**src/rtl/video_pkg.sv**
```systemverilog
// Shared RGB565 and 8x8 bit-grid definitions used by the display
// generator and the loopback receiver.
package video_pkg;

    localparam int R_W = 5;
    localparam int G_W = 6;
    localparam int B_W = 5;

    localparam int GRID_N     = 8;
    localparam int GRID_X_OFS = 128;
    localparam int GRID_Y_OFS = 8;
    localparam int GRID_CELL  = 32;

    typedef enum logic [1:0] {
        IDLE,
        FRAME,
        LINE
    } vstate_e;

    typedef struct packed {
        logic           de;
        logic           hs;
        logic           vs;
        logic [R_W-1:0] r;
        logic [G_W-1:0] g;
        logic [B_W-1:0] b;
    } lcd_t;

    // A lit cell is drawn white; red and green MSBs both set.
    function automatic logic grid_bit(input lcd_t p);
        return p.r[R_W-1] & p.g[G_W-1];
    endfunction

endpackage

```
**src/rtl/video_timing_meas.sv**
```systemverilog
// LCD input registers, DE/VSYNC edge detect, pixel/line counting
// and per-frame geometry measurement with lock tracking.
module video_timing_meas
    import video_pkg::*;
#(
    parameter int   CW     = 12,
    parameter logic VS_ACT = 1'b1
) (
    input  logic          clk_i,
    input  logic          rst_ni,
    input  lcd_t          lcd_i,
    output lcd_t          pix_o,
    output logic          pix_vld_o,
    output logic [CW-1:0] pix_x_o,
    output logic [CW-1:0] pix_y_o,
    output logic          commit_o,
    output logic          frame_bad_o,
    output logic [CW-1:0] act_w_o,
    output logic [CW-1:0] act_h_o,
    output logic          locked_o
);

    localparam logic [CW-1:0] CMAX = '1;

    lcd_t          s1_q, s2_q;
    vstate_e       state_q, state_d;
    logic [CW-1:0] xcnt_q, xcnt_d;
    logic [CW-1:0] ycnt_q, ycnt_d;
    logic [CW-1:0] wref_q, wref_d;
    logic [CW-1:0] act_w_q, act_w_d;
    logic [CW-1:0] act_h_q, act_h_d;
    logic          werr_q, werr_d;
    logic          sat_q, sat_d;
    logic [1:0]    mcnt_q, mcnt_d;
    logic          vs_edge, de_rise;

    assign vs_edge = (s1_q.vs == VS_ACT) && (s2_q.vs != VS_ACT);
    assign de_rise = s1_q.de && !s2_q.de;

    // xcnt holds pixels already seen on the line, so it is also the
    // index of the pixel currently in s1.
    always_comb begin
        state_d   = state_q;
        xcnt_d    = xcnt_q;
        ycnt_d    = ycnt_q;
        wref_d    = wref_q;
        werr_d    = werr_q;
        sat_d     = sat_q;
        act_w_d   = act_w_q;
        act_h_d   = act_h_q;
        mcnt_d    = mcnt_q;
        commit_o  = 1'b0;
        pix_vld_o = 1'b0;
        pix_x_o   = xcnt_q;
        pix_y_o   = ycnt_q;
        if (vs_edge) begin
            if (state_q != IDLE) begin
                commit_o = 1'b1;
                act_w_d  = wref_q;
                act_h_d  = ycnt_q;
                if (wref_q == act_w_q && ycnt_q == act_h_q && !werr_q)
                    mcnt_d = (mcnt_q == 2'd2) ? 2'd2 : mcnt_q + 2'd1;
                else
                    mcnt_d = '0;
            end
            state_d = FRAME;
            xcnt_d  = '0;
            ycnt_d  = '0;
            werr_d  = 1'b0;
            sat_d   = 1'b0;
            pix_y_o = '0;
            if (de_rise) begin
                state_d   = LINE;
                xcnt_d    = CW'(1);
                pix_vld_o = 1'b1;
                pix_x_o   = '0;
            end
        end else begin
            unique case (state_q)
                FRAME: begin
                    if (de_rise) begin
                        state_d   = LINE;
                        xcnt_d    = CW'(1);
                        pix_vld_o = 1'b1;
                        pix_x_o   = '0;
                    end
                end
                LINE: begin
                    if (s1_q.de) begin
                        pix_vld_o = 1'b1;
                        if (xcnt_q == CMAX) sat_d  = 1'b1;
                        else                xcnt_d = xcnt_q + CW'(1);
                    end else begin
                        state_d = FRAME;
                        if (ycnt_q == '0)          wref_d = xcnt_q;
                        else if (xcnt_q != wref_q) werr_d = 1'b1;
                        if (ycnt_q == CMAX) sat_d  = 1'b1;
                        else                ycnt_d = ycnt_q + CW'(1);
                    end
                end
                default: ;
            endcase
        end
    end

    always_ff @(posedge clk_i) begin
        if (!rst_ni) begin
            s1_q    <= '0;
            s2_q    <= '0;
            state_q <= IDLE;
            xcnt_q  <= '0;
            ycnt_q  <= '0;
            wref_q  <= '0;
            werr_q  <= 1'b0;
            sat_q   <= 1'b0;
            act_w_q <= '0;
            act_h_q <= '0;
            mcnt_q  <= '0;
        end else begin
            s1_q    <= lcd_i;
            s2_q    <= s1_q;
            state_q <= state_d;
            xcnt_q  <= xcnt_d;
            ycnt_q  <= ycnt_d;
            wref_q  <= wref_d;
            werr_q  <= werr_d;
            sat_q   <= sat_d;
            act_w_q <= act_w_d;
            act_h_q <= act_h_d;
            mcnt_q  <= mcnt_d;
        end
    end

    assign pix_o       = s1_q;
    assign frame_bad_o = werr_q | sat_q;
    assign act_w_o     = act_w_q;
    assign act_h_o     = act_h_q;
    assign locked_o    = (mcnt_q == 2'd2);

endmodule

```
**src/rtl/video_grid_rx.sv**
```systemverilog
// Bit-grid readback receiver: samples the centre of each 8x8 grid
// cell and commits the recovered row registers once per frame.
module video_grid_rx
    import video_pkg::*;
#(
    parameter int   X_OFS  = GRID_X_OFS,
    parameter int   Y_OFS  = GRID_Y_OFS,
    parameter int   CELL   = GRID_CELL,
    parameter logic VS_ACT = 1'b1,
    parameter int   CW     = 12
) (
    input  logic           CLK,
    input  logic           nRST,
    input  logic           LCD_DE,
    input  logic           LCD_HSYNC,
    input  logic           LCD_VSYNC,
    input  logic [R_W-1:0] LCD_R,
    input  logic [G_W-1:0] LCD_G,
    input  logic [B_W-1:0] LCD_B,
    input  logic [2:0]     rd_sel,
    output logic [7:0]     rd_dat,
    output logic           frame_stb,
    output logic           grid_err,
    output logic           locked,
    output logic [CW-1:0]  act_w,
    output logic [CW-1:0]  act_h
);

    localparam int         LG    = $clog2(CELL);
    localparam logic [6:0] NSAMP = 7'(GRID_N * GRID_N);

    lcd_t          lcd, pix;
    logic          pix_vld, commit, frame_bad;
    logic [CW-1:0] pix_x, pix_y, dx, dy;
    logic          hit_x, hit_y, samp;
    logic [2:0]    col, row;

    logic [GRID_N-1:0][7:0] shad_q, shad_d;
    logic [GRID_N-1:0][7:0] regs_q, regs_d;
    logic [6:0]             scnt_q, scnt_d;
    logic                   cerr_q, cerr_d;
    logic                   stb_q, stb_d;
    logic                   gerr_q, gerr_d;

    assign lcd = '{de: LCD_DE, hs: LCD_HSYNC, vs: LCD_VSYNC,
                   r: LCD_R, g: LCD_G, b: LCD_B};

    video_timing_meas #(
        .CW     (CW),
        .VS_ACT (VS_ACT)
    ) u_meas (
        .clk_i       (CLK),
        .rst_ni      (nRST),
        .lcd_i       (lcd),
        .pix_o       (pix),
        .pix_vld_o   (pix_vld),
        .pix_x_o     (pix_x),
        .pix_y_o     (pix_y),
        .commit_o    (commit),
        .frame_bad_o (frame_bad),
        .act_w_o     (act_w),
        .act_h_o     (act_h),
        .locked_o    (locked)
    );

    // Cell centre: offset past the grid origin is k*CELL + CELL/2.
    assign dx    = pix_x - CW'(X_OFS);
    assign dy    = pix_y - CW'(Y_OFS);
    assign hit_x = (pix_x >= CW'(X_OFS)) && (dx[LG-1:0] == LG'(CELL / 2))
                && ((dx >> LG) < CW'(GRID_N));
    assign hit_y = (pix_y >= CW'(Y_OFS)) && (dy[LG-1:0] == LG'(CELL / 2))
                && ((dy >> LG) < CW'(GRID_N));
    assign col   = dx[LG+2:LG];
    assign row   = dy[LG+2:LG];
    assign samp  = pix_vld && hit_x && hit_y;

    always_comb begin
        shad_d = shad_q;
        regs_d = regs_q;
        scnt_d = scnt_q;
        cerr_d = cerr_q;
        gerr_d = gerr_q;
        stb_d  = 1'b0;
        if (commit) begin
            stb_d  = 1'b1;
            gerr_d = cerr_q | frame_bad | (scnt_q != NSAMP);
            if (scnt_q == NSAMP && !cerr_q) regs_d = shad_q;
            scnt_d = '0;
            cerr_d = 1'b0;
        end
        if (samp) begin
            shad_d[row][3'd7 - col] = grid_bit(pix);
            if (!pix.b[B_W-1]) cerr_d = 1'b1;
            if (scnt_d != '1) scnt_d = scnt_d + 7'd1;
        end
    end

    always_ff @(posedge CLK) begin
        if (!nRST) begin
            shad_q <= '0;
            regs_q <= '0;
            scnt_q <= '0;
            cerr_q <= 1'b0;
            stb_q  <= 1'b0;
            gerr_q <= 1'b0;
        end else begin
            shad_q <= shad_d;
            regs_q <= regs_d;
            scnt_q <= scnt_d;
            cerr_q <= cerr_d;
            stb_q  <= stb_d;
            gerr_q <= gerr_d;
        end
    end

    assign rd_dat    = regs_q[rd_sel];
    assign frame_stb = stb_q;
    assign grid_err  = gerr_q;

endmodule

```
**config.mk**
```make
export PLATFORM = asap7
export DESIGN_NAME = video_grid_rx
export DESIGN_NICKNAME = d
export VERILOG_FILES = /design/src/rtl/video_pkg.sv /design/src/rtl/video_timing_meas.sv /design/src/rtl/video_grid_rx.sv
export SDC_FILE = /design/constraint.sdc
export NUM_CORES = 1
export LEC_CHECK = 0
export ABC_AREA = 0
export CAP_MARGIN = 15
export CORE_AREA = 1 1 21.2 21.4
export CORNER = TC
export DETAILED_ROUTE_END_ITERATION = 8
export DIE_AREA = 0 0 22.2 22.4
export DONT_BUFFER_PORTS = 1
export SYNTH_ARGS = -nofsm -noshare
export SYNTH_HDL_FRONTEND = slang
export SYNTH_SLANG_ARGS = --single-unit
export TNS_END_PERCENT = 30
```
**constraint.sdc**
```tcl
# times in ps, capacitances in fF
create_clock -name CLK -period 360 [get_ports CLK]
set_input_delay 72 -clock CLK [delete_from_list [all_inputs] [get_ports CLK]]
set_output_delay 72 -clock CLK [all_outputs]
set_load 2 [all_outputs]
```
==> results.json, run 1 <==
{
  "antenna_cells": 0,
  "vias": 10700,
  "rr_worst_depth": 6,
  "die_width_um": 22.2,
  "multiInputGateArea_um2": 83.8,
  "grt_pass1_wl_um": 5090,
  "row_count": 75,
  "cts_made_buffers": 27,
  "critPathMaxStageDelay_ps": 59,
  "rsz0062_at_grt": "false",
  "grtUsageTotal": 0.0789,
  "fmax_ghz": 2.89,
  "start_util": 0.394,
  "crit-reg2reg-capture": "shad_q[22]",
  "crit_path_end_kind": "output pin",
  "p_sw_uw": 314,
  "startpoint_type": "flop",
  "post-route-util": 0.418,
  "synth_cells": 1259,
  "dr_wl_m4_um": 246,
  "r2r_setup_slack_ps": 17,
  "dp_slack_ps": 25.8,
  "cts_tree": "built",
  "ys_seq_elements": 211,
  "hold_violations": 0,
  "layout_commonest_cell": "DFFHQNx1",
  "post-route-period-util": 0.960,
  "top_layer_used": "M5",
  "endpoint": "rd_dat[0]",
  "wl_um": 3290,
  "cts_sinks": 211,
  "worst_setup_path_startpoint": "regs_q[40]",
  "yosysSeqAreaShare": 0.383,
  "dp_hpwl_um": 2160,
  "total_power_uw": 1420,
  "fin_crit_ps": 346,
  "grt_max_degree": 102,
  "synth_area_per_cell_um2": 0.128,
  "hold_path_class": "primary input to flop",
  "cts.repair.resized": 0,
  "arrival_ps": 274,
  "critPathTopFamily": "compound AO/OA/AOI/OAI gates",
  "setup_tns_ps": 0,
  "synth_top_flop_cell": "DFFHQNx1",
  "comb_power_share": 0.059,
  "die-area_um2": 497,
  "cp.buffers_inverters": 0,
  "core_um2": 408,
  "synth_warnings": 1,
  "relSlewSlack": 0.382,
  "status": "complete, no violations",
  "critPathSlowestCell": "DFFHQNx1",
  "fin_nets": 1277,
  "wl_m2_um": 1340,
  "slew_viol_final": 0,
  "clockPowerShare": 0.441,
  "power_leakage_uw": 0.172,
  "vias_per_cell": 7.52,
  "worst_pin_slew_ps": 198,
  "final_cell_mix": "211 x DFFHQNx1, 154 x INVx1, 141 x NAND2x1",
  "path_cells": "NAND2x1 -> OA211x2 -> OR3x1 -> OA21x2",
  "crit_type": "flop to output pin",
  "drive_above_1_share": 0.364,
  "io_buffers": 0,
  "ys_async_sr_fraction": 0,
  "fillerInstances": 2063,
  "drtPass1Iterations": 4,
  "grt_pass1_vias": 9612,
  "required_ps": 288,
  "peakVddDrop_mv": 2.41,
  "swShare": 0.220,
  "cts.reportedPaths.clkPinSlew_ps": 17,
  "ant_nets": 0,
  "fin_ws_ps": 14.5,
  "wire_per_inst_um": 2.31,
  "cts-root-buf": "BUFx4",
  "pin_count": 59,
  "cellPowerDensity_nw_per_um2": 8360,
  "r2r_start": "u_meas.pix_o[18]",
  "clk_latency_ps": 104,
  "chipHeight_um": 22.4,
  "path_max_fanout": 2,
  "drcViolationCount": 0,
  "cts_buffer_depth": 3,
  "synth_area_um2": 161,
  "syn_nets": 1283,
  "gp_congestion": 0.545,
  "power_frac_seq": 0.501,
  "cp_num_cells": 4,
  "skew_ps": 10.9,
  "power.internal_uw": 1110,
  "drt_iter0_markers": 329,
  "regArea_um2": 61.5,
  "htreeDepth": 1,
  "setup_violations": 0,
  "wl_m3_um": 1630,
  "area_delta_synth_final_pct": 6.11,
  "maxCapViolCount": 0,
  "ys_types": 36,
  "grt-ovfl-total": 0
}
## cell usage after synthesis, types with 2 or more instances
cell type | instances | area share
AND5x1 | 8 | 0.0058
XNOR2x2 | 33 | 0.033
AND2x2 | 59 | 0.032
XOR2x2 | 3 | 0.0030
NAND3x1 | 2 | 0.0020
BUFx6f | 7 | 0.0064
OAI21x1 | 15 | 0.011
NAND2x1 | 141 | 0.077
OA21x2 | 39 | 0.025
OR3x1 | 25 | 0.014
DFFHQNx1 | 211 | 0.38
AND4x2 | 4 | 0.0029
NOR3x1 | 5 | 0.0050
BUFx4f | 4 | 0.0029
AND4x1 | 47 | 0.030
AO21x2 | 18 | 0.011
AOI21x1 | 13 | 0.0094
BUFx3 | 20 | 0.011
AOI22x1 | 9 | 0.0082
OR5x1 | 4 | 0.0029
INVx1 | 155 | 0.042
BUFx2 | 73 | 0.033
NOR2x1 | 19 | 0.010
OR4x1 | 31 | 0.020
AND3x1 | 67 | 0.036
AO21x1 | 23 | 0.013
OR2x2 | 45 | 0.025
AOI211x1 | 35 | 0.038
OA211x2 | 137 | 0.099
## worst register-to-register path: stages, from the launching register on
cell and delay, ps:
DFFHQNx1 60, INVx1 33, AND4x1 41, AND5x2 55, AND4x2 76, AOI211x1 45, OR2x2 29
## how the worst min path moves through the flow
stage	startpoint	end	slack, ps	cells after the start
after floorplan	u_meas.sat_q	u_meas.sat_q	53	1
final	LCD_VSYNC	u_meas.pix_o[16]	7	3
after global placement	u_meas.sat_q	u_meas.sat_q	56	1
after detailed placement	u_meas.sat_q	u_meas.sat_q	57	1
after CTS	LCD_VSYNC	u_meas.pix_o[16]	3	3
after global routing	LCD_VSYNC	u_meas.pix_o[16]	0.5	3
## power by group through the flow
stage | clock network, µW | logic [µW] | registers, µW
4_1_cts | 635 | 84.1 | 713
3_5_place_dp | 0 | 78.5 | 736
3_3_place_gp | 0 | 78.2 | 736
2_1_floorplan | 0 | 79.7 | 735
6_report | 628 | 83.7 | 713
5_1_grt | 660 | 88.2 | 712
## metal layers
| layer | up-vias | global-route usage |
|---|---|---|
| M4 | 68 | 0.0233 |
| M1 | 4307 | - |
| M7 | - | 0 |
| M2 | 5945 | 0.186 |
| M5 | 0 | 0.0136 |
| M6 | 0 | 0 |
| M3 | 386 | 0.161 |
## kinds of logic after synthesis
family	count (synthesis)	share of synthesized area
compound gates	292	0.218
xor+xnor	36	0.0359
buf+inv	259	0.0955
flops	211	0.383
simple gates	461	0.268
## through the flow
stage / hold WS (ps) / area [µm²] / std cells
finish: 7.23 / 170 / 1424
global route: 0.481 / 170 / 1424
CTS: 2.92 / 170 / 1424
detailed placement: 57.1 / 162 / 1359
global placement: 56.3 / 162 / 1359
floorplan: 52.7 / 161 / 1259
## registers in the layout (all words and copies together) (netlist names)
| register | cells |
|---|---|
| shad_q | 64 |
| u_meas.state_q | 2 |
| u_meas.pix_o | 5 |
| u_meas.ycnt_q | 12 |
| u_meas.xcnt_q | 12 |
| u_meas.werr_q | 1 |
| grid_err | 1 |
| regs_q | 64 |
| u_meas.act_h_o | 12 |
| u_meas.s2_q | 2 |
| u_meas.mcnt_q | 2 |
| u_meas.sat_q | 1 |
| u_meas.wref_q | 12 |
| scnt_q | 7 |
| u_meas.act_w_o | 12 |
| frame_stb | 1 |
| cerr_q | 1 |
## area by class of cell
cell class	instances	share of cell area
multi-input cells	789	0.492
flip-flops and latches	211	0.361
clock buffers	48	0.0417
inverters	155	0.0399
repair buffers	69	0.0393
well taps	150	0.0257
clock inverters	2	0.00111
## timing repair
action	in CTS	in global routing
setup buffers	0	0
hold buffers	15	0
hold endpoints to repair	58	0
No activity file was read; power rests on OpenSTA's default activity.
==> run 2, diff against run 1 <==
CAP_MARGIN = 20   (was 15)
CTS_BUF_LIST = BUFx16f_ASAP7_75t_R   (was unset)
==> results.json, run 2 (synthesized netlist as in run 1, its figures left out) <==
{
  "skew_ps": 6.27,
  "dp_hpwl_um": 2160,
  "area_delta_synth_final_pct": 4.37,
  "power.internal_uw": 1040,
  "cts_sinks": 211,
  "clk_latency_ps": 71,
  "cts.reportedPaths.clkPinSlew_ps": 15,
  "slew_viol_final": 0,
  "required_ps": 423,
  "power_frac_seq": 0.531,
  "startpoint_type": "flop",
  "hold_path_class": "primary input to flop",
  "ant_nets": 0,
  "drtPass1Iterations": 5,
  "grt_pass1_wl_um": 4990,
  "cts_made_buffers": 14,
  "cts_buffer_depth": 3,
  "r2r_setup_slack_ps": 17,
  "power_leakage_uw": 0.170,
  "relSlewSlack": 0.587,
  "fin_crit_ps": 343,
  "rr_worst_depth": 6,
  "cts.repair.resized": 0,
  "r2r_start": "u_meas.pix_o[18]",
  "maxCapViolCount": 0,
  "endpoint": "shad_q[20]",
  "swShare": 0.226,
  "worst_setup_path_startpoint": "u_meas.pix_o[18]",
  "rsz0062_at_grt": "false",
  "wl_um": 3210,
  "pin_count": 59,
  "crit_path_end_kind": "flop",
  "worst_pin_slew_ps": 132,
  "post-route-util": 0.411,
  "drive_above_1_share": 0.341,
  "crit-reg2reg-capture": "shad_q[20]",
  "grt_max_degree": 159,
  "path_max_fanout": 16,
  "fin_nets": 1249,
  "grt_pass1_vias": 9362,
  "peakVddDrop_mv": 3.48,
  "arrival_ps": 406,
  "grt-ovfl-total": 0,
  "gp_congestion": 0.545,
  "clockPowerShare": 0.411,
  "vias_per_cell": 7.54,
  "postCtsSetupRepairBufs": 0,
  "drt_iter0_markers": 308,
  "postCtsHoldBufs": 0,
  "row_count": 75,
  "vias": 10400,
  "path_cells": "INVx1 -> AND4x1 -> AND5x2 -> AND4x2 -> AOI211x1 -> OR2x2",
  "setup_tns_ps": 0,
  "status": "complete, no violations",
  "grtUsageTotal": 0.0768,
  "hold_violations": 0,
  "chipHeight_um": 22.4,
  "placed_cells": 1359,
  "final_cell_mix": "211 x DFFHQNx1, 156 x INVx1, 141 x NAND2x1",
  "largestRegisters": "regs_q (64), shad_q (64)",
  "cts-root-buf": "BUFx16f",
  "core_um2": 408,
  "start_util": 0.394,
  "drcViolationCount": 0,
  "die-area_um2": 497,
  "hp-start": "LCD_VSYNC",
  "final_cells": 1383,
  "comb_power_share": 0.058,
  "critPathMaxStageDelay_ps": 75,
  "layout_commonest_cell": "DFFHQNx1",
  "antenna_cells": 0,
  "die_width_um": 22.2,
  "fmax_ghz": 2.92,
  "cts_tree": "built",
  "wire_per_inst_um": 2.32,
  "p_sw_uw": 304,
  "cellPowerDensity_nw_per_um2": 8010,
  "htreeDepth": 1,
  "io_buffers": 0,
  "critPathSlowestCell": "AND4x2",
  "post-route-period-util": 0.953,
  "setup_violations": 0,
  "crit_type": "flop to flop"
}
-- run 2: changes by cell type in the layout (fill, tap and decap cells not counted), sizes merged --
cell / delta
BUF: -48
INV: +6
CKINVDC: +1
-- run 2: stage by stage --
| stage | area [µm²] | hold slack [ps] | power (µW) | setup slack [ps] |
|---|---|---|---|---|
| 6_report | 168 | 6.94 | 1340 | 17.1 |
| 5_1_grt | 168 | 2.11 | 1370 | 3.53 |
| 4_1_cts | 168 | 2.81 | 1350 | 19.6 |
| 3_5_place_dp | 162 | 57.1 | 814 | 25.8 |
| 3_3_place_gp | 162 | 56.3 | 814 | 24.8 |
| 2_1_floorplan | 161 | 52.7 | 815 | 32.6 |
-- run 2: how the worst min path moves through the flow --
stage,to,slack (ps),cells after the start
2_1_floorplan,u_meas.sat_q,53,1
3_3_place_gp,u_meas.sat_q,56,1
5_1_grt,u_meas.pix_o[18],2,1
3_5_place_dp,u_meas.sat_q,57,1
6_report,u_meas.pix_o[16],7,1
4_1_cts,u_meas.pix_o[10],3,1
-- run 2: metal layers --
metal | wire [µm] | track usage | vias to the layer above
M2 | 1330 | 0.185 | 5785
M6 | 0 | 0 | 0
M5 | 61 | 0.0121 | 0
M1 | - | - | 4238
M4 | 221 | 0.0191 | 49
M3 | 1590 | 0.157 | 350
M7 | 0 | 0 | -
-- run 2: power groups by stage --
stage	Sequential, µW	Combinational (µW)	Clock [µW]
2_1_floorplan	735	79.7	0
3_3_place_gp	736	78.2	0
3_5_place_dp	736	78.5	0
4_1_cts	714	78.8	559
5_1_grt	712	82.3	579
6_report	713	78.2	552
-- run 2: final cells by class --
cell class	instances	area, µm²
fillers	2034	240
well taps	150	4.37
repair buffers	54	5.60
clock buffers	15	4.81
flip-flops and latches	211	61.5
multi-input cells	789	83.8
clock inverters	9	0.773
inverters	155	6.79
-- run 2: worst max-delay path, delay by kind of cell (launching register included) --
family                 cells  cell delay, ps
AND/OR/NAND/NOR            4             199
buffers and inverters      1              32
flip-flops                 1              61
AO/OA/AOI/OAI              1              35
==> run 3, diff against run 2 <==
CORE_AREA = 1 1 21.5 21.7   (was 1 1 21.2 21.4)
DIE_AREA = 0 0 22.5 22.7   (was 0 0 22.2 22.4)
SYNTH_HIERARCHICAL = 1   (was unset)
SYNTH_MINIMUM_KEEP_SIZE = 0   (was unset)
==> results.json, run 3 <==
{
  "power_leakage_uw": 0.186,
  "wl_m3_um": 1720,
  "vias_per_cell": 7.65,
  "cp_num_cells": 11,
  "cts-root-buf": "BUFx16f",
  "worstHoldPathCells": 1,
  "path_cells": "BUFx3 -> NAND2x1 -> BUFx6f -> AND2x2 -> OR4x1 -> OR5x1 -> BUFx3 -> OR4x1 -> BUFx6f -> OA211x2 -> AO21x1",
  "multiInputGateArea_um2": 83.7,
  "antenna_cells": 0,
  "worst_setup_path_startpoint": "u_meas/s2_q[16]",
  "hold_violations": 0,
  "gp_congestion": 0.576,
  "synth_warnings": 33,
  "dp_hpwl_um": 2290,
  "peakVddDrop_mv": 4.33,
  "ant_nets": 0,
  "relSlewSlack": -0.683,
  "drive_above_1_share": 0.360,
  "row_count": 76,
  "critPathTopFamily": "simple AND/OR/NAND/NOR gates",
  "fin_nets": 1331,
  "violations": "slew limit, setup timing",
  "crit-reg2reg-capture": "shad_q[50]",
  "total_power_uw": 1340,
  "rsz0062_at_grt": "true",
  "maxCapViolCount": 0,
  "cts.reportedPaths.clkPinSlew_ps": 16,
  "r2r_start": "u_meas/s2_q[16]",
  "htreeDepth": 1,
  "drt_iter0_markers": 302,
  "wl_um": 3420,
  "rr_worst_depth": 11,
  "grt_pass1_vias": 9990,
  "grt_max_degree": 204,
  "r2r_setup_slack_ps": -41,
  "worst_pin_slew_ps": 539,
  "pin_count": 59,
  "arrival_ps": 462,
  "core_um2": 420,
  "synth_area_um2": 160,
  "vias": 11200,
  "cellPowerDensity_nw_per_um2": 7680,
  "required_ps": 421,
  "post-route-period-util": 1.11,
  "drcViolationCount": 0,
  "startpoint_type": "flop",
  "largestRegisters": "regs_q (64), shad_q (64)",
  "crit_type": "flop to flop",
  "area_delta_synth_final_pct": 8.80,
  "die_width_um": 22.5,
  "drtPass1Iterations": 4,
  "start_util": 0.381,
  "fin_crit_ps": 401,
  "cts_made_buffers": 14,
  "layout_commonest_cell": "DFFHQNx1",
  "grt-ovfl-total": 0,
  "clk_latency_ps": 71,
  "io_buffers": 0,
  "syn_nets": 1302,
  "cts_tree": "built",
  "grt_pass1_wl_um": 5270,
  "die-area_um2": 511,
  "cts_buffer_depth": 3,
  "dr_wl_m4_um": 252,
  "setup_violations": 82,
  "grtUsageTotal": 0.0792,
  "skew_ps": 8.66,
  "slew_viol_final": 145,
  "synth_cells": 1278,
  "status": "finished, violations left",
  "regArea_um2": 61.5,
  "synth_area_per_cell_um2": 0.125,
  "cts_sinks": 211,
  "critPathSlowestCell": "DFFHQNx1",
  "wl_m2_um": 1410,
  "chipHeight_um": 22.7,
  "critPathMaxStageDelay_ps": 61,
  "crit_path_end_kind": "flop",
  "fmax_ghz": 2.49,
  "wire_per_inst_um": 2.33,
  "fin_ws_ps": -41.1,
  "final_cell_mix": "211 x DFFHQNx1, 193 x OA211x2, 172 x INVx1",
  "hold_path_class": "primary input to flop",
  "cp.buffers_inverters": 4,
  "setup_tns_ps": -2339,
  "endpoint": "shad_q[50]",
  "fillerInstances": 2034,
  "path_max_fanout": 17
}
run 3: where the power goes:
part | total (µW) | internal (µW) | switching (µW)
combinational | 68.3 | 35.8 | 32.4
sequential | 708 | 703 | 5.20
clock | 559 | 297 | 263
total | 1340 | 1040 | 300
run 3: stage by stage:
step	cell area [µm²]	hold WS (ps)	util	std cells	worst slack, ps
finish	174	7.22	0.414	1467	-41.1
global placement	165	65.0	0.392	1420	-42.1
CTS	172	1.91	0.409	1451	-31.9
detailed placement	165	65.2	0.392	1420	-43.2
floorplan	160	54.9	-	1278	-71.1
global route	174	1.86	0.414	1467	-48.4
run 3: worst min path at each step:
stage / from / end / slack, ps
final: LCD_G[5] / u_meas/pix_o[10] / 7
after global routing: LCD_G[5] / u_meas/pix_o[10] / 2
after global placement: u_meas/werr_q / u_meas/werr_q / 65
after floorplan: u_meas/werr_q / u_meas/werr_q / 55
after detailed placement: u_meas/werr_q / u_meas/werr_q / 65
after CTS: LCD_VSYNC / u_meas/pix_o[16] / 2
run 3: timing repair:
item	4_1_cts	5_1_grt
setup endpoints to repair	137	136
gates resized for setup	13	13
hold endpoints to repair	0	2
cloned	2	3
pin swaps	7	8
hold buffers	0	2
setup buffers	5	11
run 3: layout make-up:
cell class	count	area share
repair buffers	110	0.0624
multi-input cells	795	0.482
flip-flops and latches	211	0.354
clock inverters	9	0.00486
well taps	152	0.0255
inverters	175	0.0443
clock buffers	15	0.0277
run 3: metal layers:
metal,GRT usage,vias to the layer above,share of wire
M4,0.0187,32,0.074
M5,0.0100,0,0.012
M7,0,-,0
M6,0,0,0
M2,0.191,6267,0.41
M1,-,4455,-
M3,0.164,467,0.50
run 3: worst reg2reg max path: cells and delay by family (launching register included):
| family | cells | stage delay [ps] |
|---|---|---|
| and+or+nand+nor | 5 | 161 |
| buffers and inverters | 4 | 101 |
| AOI/OAI and AO/OA | 2 | 70 |
| DFF | 1 | 61 |
